## src/rtl/byte_word_packer.sv

```systemverilog
// Packs an 8-bit byte stream into little-endian words with keep/last flags
// and buffers the finished words in a small FIFO behind a valid/ready port.
module byte_word_packer #(
   parameter int BYTES_PER_WORD = 4,
   parameter int FIFO_DEPTH     = 4
) (
   input  logic                        clk,
   input  logic                        reset,
   input  logic [7:0]                  d,
   input  logic                        in_valid,
   input  logic                        in_last,
   output logic                        in_ready,
   output logic [8*BYTES_PER_WORD-1:0] out_data,
   output logic [BYTES_PER_WORD-1:0]   out_keep,
   output logic                        out_last,
   output logic                        out_valid,
   input  logic                        out_ready
);

   localparam int LW = $clog2(BYTES_PER_WORD);
   localparam int PW = $clog2(FIFO_DEPTH);
   localparam int CW = PW + 1;
   localparam int WW = 8 * BYTES_PER_WORD;
   localparam logic [LW-1:0] LANE_MAX   = LW'(BYTES_PER_WORD - 1);
   localparam logic [CW-1:0] COUNT_FULL = CW'(FIFO_DEPTH);

   logic [LW-1:0]             lane;
   logic [WW-1:0]             acc;
   logic [BYTES_PER_WORD-1:0] keep;

   logic [WW-1:0]             fifo_data [FIFO_DEPTH];
   logic [BYTES_PER_WORD-1:0] fifo_keep [FIFO_DEPTH];
   logic [FIFO_DEPTH-1:0]     fifo_last;
   logic [PW-1:0]             rd_ptr;
   logic [PW-1:0]             wr_ptr;
   logic [CW-1:0]             count;

   logic                      accept;
   logic                      word_done;
   logic                      pop;
   logic [WW-1:0]             next_acc;
   logic [BYTES_PER_WORD-1:0] next_keep;

   // Ready gates every byte while full, so a word never has to wait for a slot.
   assign in_ready  = !reset && (count != COUNT_FULL);
   assign out_valid = !reset && (count != '0);
   assign accept    = in_valid && in_ready;
   assign word_done = accept && ((lane == LANE_MAX) || in_last);
   assign pop       = out_valid && out_ready;

   always_comb begin
      next_acc            = acc;
      next_keep           = keep;
      next_acc[8*lane +: 8] = d;
      next_keep[lane]     = 1'b1;
   end

   assign out_data = out_valid ? fifo_data[rd_ptr] : '0;
   assign out_keep = out_valid ? fifo_keep[rd_ptr] : '0;
   assign out_last = out_valid ? fifo_last[rd_ptr] : 1'b0;

   always_ff @(posedge clk) begin
      if (reset) begin
         lane   <= '0;
         acc    <= '0;
         keep   <= '0;
         rd_ptr <= '0;
         wr_ptr <= '0;
         count  <= '0;
      end else begin
         if (accept) begin
            if (word_done) begin
               lane <= '0;
               acc  <= '0;
               keep <= '0;
            end else begin
               lane <= lane + 1'b1;
               acc  <= next_acc;
               keep <= next_keep;
            end
         end
         if (word_done)
            wr_ptr <= wr_ptr + 1'b1;
         if (pop)
            rd_ptr <= rd_ptr + 1'b1;
         case ({word_done, pop})
            2'b10:   count <= count + 1'b1;
            2'b01:   count <= count - 1'b1;
            default: count <= count;
         endcase
      end
   end

   // Storage needs no reset: entries are only visible once counted valid.
   always_ff @(posedge clk) begin
      if (word_done) begin
         fifo_data[wr_ptr] <= next_acc;
         fifo_keep[wr_ptr] <= next_keep;
         fifo_last[wr_ptr] <= in_last;
      end
   end

endmodule

```

## config.mk

```make
export PLATFORM = ihp-sg13g2
export DESIGN_NAME = byte_word_packer
export DESIGN_NICKNAME = d
export VERILOG_FILES = /design/src/rtl/byte_word_packer.sv
export SDC_FILE = /design/constraint.sdc
export NUM_CORES = 1
export LEC_CHECK = 0
export ABC_AREA = 1
export BUFFER_PORTS_ARGS = -buffer_cell sg13g2_buf_2
export CORE_AREA = 18 18 180 183
export DETAILED_ROUTE_END_ITERATION = 8
export DIE_AREA = 0 0 198 201
export GPL_TIMING_DRIVEN = 0
export PLACE_DENSITY_LB_ADDON = 0.05
export SLEW_MARGIN = 20
export SYNTH_ARGS = -nofsm -noshare
export SYNTH_HDL_FRONTEND = slang
export SYNTH_SLANG_ARGS = --single-unit
```

## constraint.sdc

```tcl
create_clock -name clk -period 3.4 [get_ports clk]
set_input_delay 0.68 -clock clk [delete_from_list [all_inputs] [get_ports clk]]
set_output_delay 0.68 -clock clk [all_outputs]
set_load 0.02 [all_outputs]
```

==> metrics, run 1 <==
status=finished with violations; failing checks=fanout limit; CTS tree=built; vias post-DR=7867; worst-margin pin slew=377 ps; vias per inst=5.88; Routed Antenna Nets=0; port bufs=50; first-pass iteration count of the detailed router=5; Worst Hold Depth=2; Primary FF master, synth=dfrbpq_1; DRT iter0 DRCs=479; gr busiest metal=Metal2; Skew-Pair Late Insertion Delay=370 ps; Multi-input gate area=5890 sq um; Max-slew headroom=0.850; max-cap violation count=0; register area share after synthesis=0.571; Synth Cell Area=16700 sq um; Setup Crit Path Kind=register to primary output; Well Taps=0; initial antenna violation count=0; Final Hold Viols=0; ant diodes=0; GRT Total Usage=0.121; Yosys reg bits=195; Crit Path Max Fanout=8; pre-CTS setup slack=766 ps; Final min period=2850 ps; GR Layer Usage Metal4=0.00680; # fillers=1108; die extent in y=201 um; hold slack=283 ps; hpwl dp=27.0 mm; Clock Sink Count=195; WL/cell=26.6 um; Max Slew Vio Count=0; CTS clk-pin slew, worst paths=30 ps; number of H-tree levels=5; first-pass GRT wire length=54.3 mm; fin crit share=0.839; maximum clock insertion buffer count=3; DRT Wirelength=35.7 mm; count of different cell masters after synthesis=23; reg2reg end=fifo_data[3][26]; max-fanout violation count=1; CP required=2720 ps; crit start category=register; worst hold path class=register to register; Die W=198 um; GRT overflow=0; Power Density=305 nW/um^2; number of global-route vias before repair=7760; pin count of the biggest net entering global routing=17; Max VDD drop=5.02 mV; num rows=43; Final WS setup=548 ps; total core area=26300 sq um; Layout Skew=4.32 ps; Worst R2R Start=lane[0]; combined flip-flop and latch cell area=9550 sq um; setup violators final=0; CP endpoint kind=primary output; fraction of layout cells with a size suffix above 1=0.0993; Initial Utilization=0.636; detailed-route DRC error count=0; post-cts repair resize count=0; setup bufs post-CTS=0; Pleak=485 nW; FF-to-FF path depth=12; cts hold-fix bufs=0; Highest Clock Rate=351 MHz; setup_tns=0 ps; Metal3 GRT Util=0.184; Post-Syn Instances=972; area grow syn2layout=23.3%; syn_area_per_cell=17.2 sq um; Metal2 GRT Util=0.310; NumNets Final=1351; die area=39800 sq um; I/O Pins=52; YS warnings=1; Final Wtd Congestion=0.483; clk root buf=buf_8; RSZ-0062 raised after global routing=no; crit path to=out_data[0]; r2r setup slk=1200 ps; CTS Buf Count=49; critical path arrival=2170 ps
how the worst min path moves through the flow:
stage               startpoint       to  slack (ps)
global route           keep[1]  keep[1]         290
global placement       keep[3]  keep[3]         270
finish                 keep[3]  keep[3]         280
floorplan              keep[3]  keep[3]         250
CTS                    keep[3]  keep[3]         280
detailed placement     keep[3]  keep[3]         270
per-layer routing:
layer   part of all wire  routed length (um)
Metal3              0.43               15500
Metal2              0.50               17900
Metal5           0.00042                  15
Metal4             0.063                2240
worst max-delay path, stage by stage, from the launching register on:
cell and delay (ps):
dfrbpq_1 170, buf_1 140, buf_1 260, inv_1 140
buf_1 260, buf_1 180, buf_1 200, a21oi_1 110
o21ai_1 60, a21oi_1 120, buf_2 140
power breakdown:
part,internal (W),switching (W)
registers,0.00341,0.0000607
clock network,0.00140,0.000701
logic,0.000244,0.000468
total,0.00505,0.00123
Yosys cell counts, types with 3 or more instances:
library cell,instances,area (sq um)
buf_4,13,189
nor2_2,3,32.7
nand2_1,61,443
buf_1,46,334
nand3_1,9,81.6
nand2b_1,3,27.2
nor2_1,111,806
o21ai_1,119,1080
inv_1,98,533
nor3_1,7,63.5
buf_8,5,118
buf_2,10,90.7
a21oi_1,179,1620
dfrbpq_1,195,9550
mux2_1,72,1310
a22oi_1,32,347
or2_1,3,27.2
through the flow:
step | utilization | cells | cell area, sq um | total power, W
floorplan | - | 1166 | 18100 | 0.00393
global placement | 0.707 | 1216 | 18600 | 0.00412
detailed placement | 0.726 | 1287 | 19100 | 0.00419
CTS | 0.784 | 1339 | 20600 | 0.00628
global route | 0.784 | 1339 | 20600 | 0.00647
finish | 0.784 | 1339 | 20600 | 0.00628
flip-flops by register name, summed over array words and instances, names as in the netlist, named ones only:
signal and cells:
count 3, rd_ptr 2, acc 32, keep 4, lane 2, fifo_last 4, fifo_data 128, wr_ptr 2
fifo_keep 16
kinds of logic after synthesis:
kind of cell | synth area share
AOI/OAI and AO/OA | 0.182
and+or+nand+nor | 0.0905
DFF | 0.571
buffers and inverters | 0.0761
muxes | 0.0781
xor gates and xnor gates | 0.000868
other | 0.000434
placed cells by master (no fill, tap or decap), drive strengths merged:
master  count
a22oi      32
buf       244
dfrbpq    195
nor3        7
xnor2       1
inv       102
o21ai     119
nor2b       2
nand2      62
a21oi     179
nand3       9
nor2      114
or2         3
nand2b      3
tiehi     195
mux2       72
layout make-up:
type	instances	area share
Clock inverter	3	0.000792
Sequential cell	195	0.463
Tie cell	195	0.0686
Timing Repair Buffer	121	0.0470
Multi-Input combinational cell	603	0.286
Buffer	74	0.0355
Clock buffer	49	0.0730
Inverter	99	0.0262
Power figures use the tool's default switching activity.
==> run 2, diff against run 1 <==
- CORE_AREA: 18 18 180 183 -> 18 18 186 189
- DIE_AREA: 0 0 198 201 -> 0 0 204 207
- clock period: 3.4 -> 2.9 ns (I/O delays scaled with it)
==> metrics, run 2 (synthesis results as in run 1) <==
Multi-input gate area=5890 sq um (unchanged); # fillers=1313 (was 1108); GRT overflow=0 (unchanged); Crit Path Max Fanout=8 (unchanged); DRT iter0 DRCs=410 (was 479); critical path arrival=2020 ps (was 2170 ps); setup bufs post-CTS=0 (unchanged); max-fanout violation count=1 (unchanged); crit start category=register (unchanged); die extent in y=207 um (was 201 um); Setup Crit Path Kind=register to primary output (unchanged); fin crit share=0.898; first-pass GRT wire length=55.6 mm (was 54.3 mm); CTS tree=built (unchanged); vias post-DR=7682 (was 7867); worst hold path class=register to register (unchanged); status=finished with violations (unchanged); Layout Skew=5.57 ps (was 4.32 ps); post-placement cell area=19100 sq um (unchanged); hold slack=282 ps (was 283 ps); cts hold-fix bufs=0 (unchanged); total core area=28500 sq um (was 26300 sq um); GRT Total Usage=0.117 (was 0.121); max reg flops=128 (unchanged); Pleak=619 nW (was 485 nW); most frequent cells in the layout=dfrbpq_1, tiehi, a21oi_1 (unchanged); die area=42200 sq um (was 39800 sq um); CTS Buf Count=49 (unchanged); Well Taps=0 (unchanged); RSZ-0062 raised after global routing=no (unchanged); Power Density=357 nW/um^2 (was 305 nW/um^2); CP required=2320 ps (was 2720 ps); Slowest-stage cell, CP=buf_1 (unchanged); Final Hold Viols=0 (unchanged); worst-margin pin slew=373 ps (was 377 ps); DRT Wirelength=35.8 mm (was 35.7 mm); CP dominant cell by count=buf_1 (unchanged); Skew-Pair Late Insertion Delay=380 ps (was 370 ps); maximum clock insertion buffer count=3 (unchanged); vias per inst=5.74 (was 5.88); clk root buf=buf_8 (unchanged); setup_tns=0 ps (unchanged); failing checks=fanout limit (unchanged); number of global-route vias before repair=8133 (was 7760); area grow syn2layout=23.3% (about the same); CP endpoint kind=primary output (unchanged); initial antenna violation count=0 (unchanged); CTS clk-pin slew, worst paths=30 ps (about the same); pin count of the biggest net entering global routing=17 (unchanged); Biggest register=fifo_data (unchanged); NumNets Final=1351 (unchanged); Clock Sink Count=195 (unchanged); Overall Power=0.00736 W (was 0.00628 W); Highest Clock Rate=384 MHz; hpwl dp=27.3 mm (was 27.0 mm); number of H-tree levels=5 (unchanged); first-pass iteration count of the detailed router=5 (unchanged); Die W=204 um (was 198 um); I/O Pins=52 (unchanged); Max VDD drop=7.27 mV (was 5.02 mV); num rows=45 (was 43); detailed-route DRC error count=0 (unchanged); biggest regs=fifo_data x128, acc x32, fifo_keep x16 (unchanged); fraction of layout cells with a size suffix above 1=0.100 (was 0.0993); critical path cell sequence=buf_1 > buf_2 > inv_1 > buf_1 > buf_1 > buf_1 > a21oi_1 > o21ai_1 > a21oi_1 > buf_2 (was buf_1 > buf_1 > inv_1 > buf_1 > buf_1 > buf_1 > a21oi_1 > o21ai_1 > a21oi_1 > buf_2); combined flip-flop and latch cell area=9550 sq um (unchanged); CP max stage delay=270 ps (was 260 ps); Initial Utilization=0.587 (was 0.636); Max Slew Vio Count=0 (unchanged); setup violators final=0 (unchanged); Max-slew headroom=0.851 (was 0.850); Final min period=2600 ps; Final Instance Area=20600 sq um (about the same); ant diodes=0 (unchanged); max-cap violation count=0 (unchanged); WL/cell=26.8 um (was 26.6 um); port bufs=50 (unchanged); Final Wtd Congestion=0.478 (was 0.483); Routed Antenna Nets=0 (unchanged)
run 2: cell types whose count changed in the layout (fill, tap and decap cells not counted):
cell,before,now
buf_2,60,61
buf_1,117,116
run 2: worst paths after layout:
| path | startpoint | endpoint | slack, ps | depth (start not counted) |
|---|---|---|---|---|
| max reg2reg | lane[0] | fifo_data[3][26] | 630 | 12 |
| max | register | out_data[31] | 300 | 10 |
| min | keep[3] | keep[3] | 280 | 2 |
| min reg2reg | keep[3] | keep[3] | 280 | 2 |
run 2: report_power, final:
part	switching (W)	internal, W
clock	0.000826	0.00164
combinational	0.000541	0.000287
sequential	0.0000704	0.00399
total	0.00144	0.00592
run 2: per-stage QoR:
| stage | util | setup slack [ps] | cells |
|---|---|---|---|
| final | 0.724 | 297 | 1339 |
| after global routing | 0.724 | 93.3 | 1339 |
| after CTS | 0.723 | 161 | 1339 |
| after detailed placement | 0.670 | 321 | 1287 |
| after global placement | 0.652 | 707 | 1216 |
| after floorplan | - | 941 | 1166 |
run 2: per-layer routing:
layer / track usage / vias to the layer above / wire [um]
Metal1: - / 3959 / -
Metal2: 0.294 / 3531 / 18400
Metal3: 0.182 / 192 / 16000
Metal4: 0.00441 / 0 / 1440
Metal5: 0 / - / 0
run 2: timing repair:
action                                  CTS  global route
endpoints found under the setup margin    0             1
resized for setup                         0             1
hold endpoints to repair                  0             0
run 2: layout make-up:
type | instances | area share
clock buffer | 49 | 0.0730
inverter | 99 | 0.0262
timing repair buffer | 121 | 0.0471
tie | 195 | 0.0686
multi-input combinational | 603 | 0.285
clock inverter | 3 | 0.000792
sequential | 195 | 0.463
buffer | 74 | 0.0355
run 2: critical path: cells and delay by family (launching register included):
family / cells / cell delay, ps
compound gates: 3 / 280
buf+inv: 7 / 1180
flops: 1 / 170
==> run 3, diff against run 2 <==
- ABC_AREA: 1 -> not set
- CORE_AREA: 18 18 186 189 -> 18 18 187 190
- DIE_AREA: 0 0 204 207 -> 0 0 205 208
==> metrics, run 3 <==
fin crit share=0.935 (was 0.898); setup_tns=0 ps (unchanged); WL/cell=30.9 um (was 26.8 um); max-fanout violation count=1 (unchanged); top-area cell type share of the netlist area=0.569 (was 0.571); crit start category=register (unchanged); most frequent cells in the layout=dfrbpq_1, tiehi, mux2_1 (was dfrbpq_1, tiehi, a21oi_1); Overall Power=0.00667 W (was 0.00736 W); Final Instance Area=20500 sq um (was 20600 sq um); GRT Total Usage=0.0981 (was 0.117); syn_area_per_cell=26.0 sq um (was 17.2 sq um); area grow syn2layout=22.1% (was 23.3%); Setup Crit Path Kind=register to primary output (unchanged); setup bufs post-CTS=0 (unchanged); synth cell count leaders=dfrbpq_1, mux2_1, and2_1 (was dfrbpq_1, a21oi_1, o21ai_1); RSZ-0062 raised after global routing=no (unchanged); pin count of the biggest net entering global routing=17 (unchanged); Skew-Pair Late Insertion Delay=380 ps (about the same); Post-Syn Instances=647 (was 972); DRT iter0 DRCs=324 (was 410); first-pass GRT wire length=46.8 mm (was 55.6 mm); Power Density=325 nW/um^2 (was 357 nW/um^2); initial antenna violation count=0 (unchanged); max reg flops=128 (unchanged); biggest regs=fifo_data x128, acc x32, fifo_keep x16 (unchanged); CP required=2320 ps (about the same); critical path arrival=2130 ps (was 2020 ps); detailed-route DRC error count=0 (unchanged); hold slack=271 ps (was 282 ps); CTS clk-pin slew, worst paths=30 ps (about the same); Metal3 Wirelength=13.0 mm (was 16.0 mm); Max VDD drop=5.79 mV (was 7.27 mV); Highest Clock Rate=369 MHz (was 384 MHz); NumNets Final=1001 (was 1351); register area share after synthesis=0.569 (was 0.571); clk root buf=buf_8 (unchanged); Die W=205 um (was 204 um); die area=42600 sq um (was 42200 sq um); status=finished with violations (unchanged); post-placement cell area=19000 sq um (was 19100 sq um); Worst Hold Depth=1 (was 2); num rows=45 (unchanged); cts hold-fix bufs=0 (unchanged); I/O Pins=52 (unchanged); vias post-DR=5831 (was 7682); ant diodes=0 (unchanged); Max-slew headroom=0.800 (was 0.851); number of H-tree levels=5 (unchanged); Max Slew Vio Count=0 (unchanged); Layout Skew=18.5 ps (was 5.57 ps); Crit Path Max Fanout=8 (unchanged); failing checks=fanout limit (unchanged); Synth Cell Area=16800 sq um (was 16700 sq um); CTS tree=built (unchanged); worst-margin pin slew=502 ps (was 373 ps); first-pass iteration count of the detailed router=4 (was 5); Yosys reg bits=195 (unchanged); max-cap violation count=0 (unchanged); CP endpoint kind=primary output (unchanged); hpwl dp=22.9 mm (was 27.3 mm); Well Taps=0 (unchanged); Pleak=658 nW (was 619 nW); setup violators final=0 (unchanged); die extent in y=208 um (was 207 um); vias per inst=5.90 (was 5.74); total core area=28700 sq um (was 28500 sq um); Final Hold Viols=0 (unchanged); CTS Buf Count=49 (unchanged); r2r setup slk=220 ps (was 630 ps); WL Metal4=1.03 mm (was 1.44 mm); worst hold path class=register to register (unchanged); number of global-route vias before repair=6358 (was 8133); Clock Sink Count=195 (unchanged); Metal2 wire length=16.6 mm (was 18.4 mm); Area contributors post-synth=dfrbpq_1, mux2_1, mux4_1 (was dfrbpq_1, a21oi_1, mux2_1); fraction of layout cells with a size suffix above 1=0.148 (was 0.100); Final Wtd Congestion=0.461 (was 0.478); area leader, netlist=dfrbpq_1 (unchanged); GRT overflow=0 (unchanged); count of different cell masters after synthesis=30 (was 23); DRT Wirelength=30.6 mm (was 35.8 mm); most frequent cell after synthesis=dfrbpq_1 (unchanged); Routed Antenna Nets=0 (unchanged); YS warnings=1 (unchanged); maximum clock insertion buffer count=3 (unchanged); Initial Utilization=0.586 (was 0.587); post-cts repair resize count=0 (unchanged); port bufs=50 (unchanged); Primary FF master, synth=dfrbpq_1 (unchanged); Biggest register=fifo_data (unchanged); Final min period=2710 ps (was 2600 ps); FF-to-FF path depth=13 (was 12)
[run 3: cell types whose count changed in the layout (fill, tap and decap cells not counted), moves of 32 or more]
cell and change:
a21oi_1 -144, a22oi_1 -32, and2_1 +46, buf_1 -49, inv_1 -93, mux2_1 +95
mux4_1 +37, nand2_1 -35, nor2_1 -99, o21ai_1 -118
[run 3: metal layers]
| metal | GRT usage | vias to the layer above | share of wire |
|---|---|---|---|
| Metal2 | 0.251 | 2682 | 0.54 |
| Metal5 | 0 | - | 0 |
| Metal4 | 0.00352 | 0 | 0.034 |
| Metal3 | 0.150 | 126 | 0.42 |
| Metal1 | - | 3023 | - |
[run 3: cells by family (layout without fill, tap and decap cells)]
kind of cell,Yosys count,in the layout,synth area share
AOI/OAI and AO/OA,40,40,0.0226
xor gates and xnor gates,3,3,0.00259
buffers and inverters,55,203,0.0524
DFF,195,195,0.569
muxes,220,220,0.283
other,1,195,0.000432
and+or+nand+nor,133,133,0.0696
[run 3: worst max-delay path, stage by stage (launching register included)]
cell      delay (ps)
dfrbpq_1         170
buf_2             90
buf_1            350
buf_2            240
buf_1            400
mux4_1           330
and2_1           100
buf_2            100
[run 3: final cells by class]
type	instances	area, sq um
Clock buffer	49	1500
Inverter	5	27.2
Clock inverter	3	16.3
Sequential cell	195	9550
Timing Repair Buffer	96	787
Tie cell	195	1420
Fill cell	1207	8150
Multi-Input combinational cell	396	6350
Buffer	50	853
[run 3: report_power, final]
part | switching (W) | total (W) | internal [W]
Sequential | 0.0000397 | 0.00383 | 0.00379
Combinational | 0.000179 | 0.000382 | 0.000203
Clock | 0.000814 | 0.00245 | 0.00164
Total | 0.00103 | 0.00667 | 0.00563
[run 3: worst paths after layout]
path / from / endpoint
worst max register to register: lane[0] / fifo_data[3][29]
worst min register to register: acc[24] / acc[24]
worst min-delay path: acc[24] / acc[24]
worst max-delay path: register / out_keep[1]
[run 3: metrics by stage]
step / util / setup slack (ps) / cells
after detailed placement: 0.662 / 205 / 937
after floorplan: - / 1090 / 841
final: 0.716 / 188 / 989
after global placement: 0.651 / 522 / 891
after global routing: 0.716 / 81.3 / 989
after CTS: 0.716 / 151 / 989
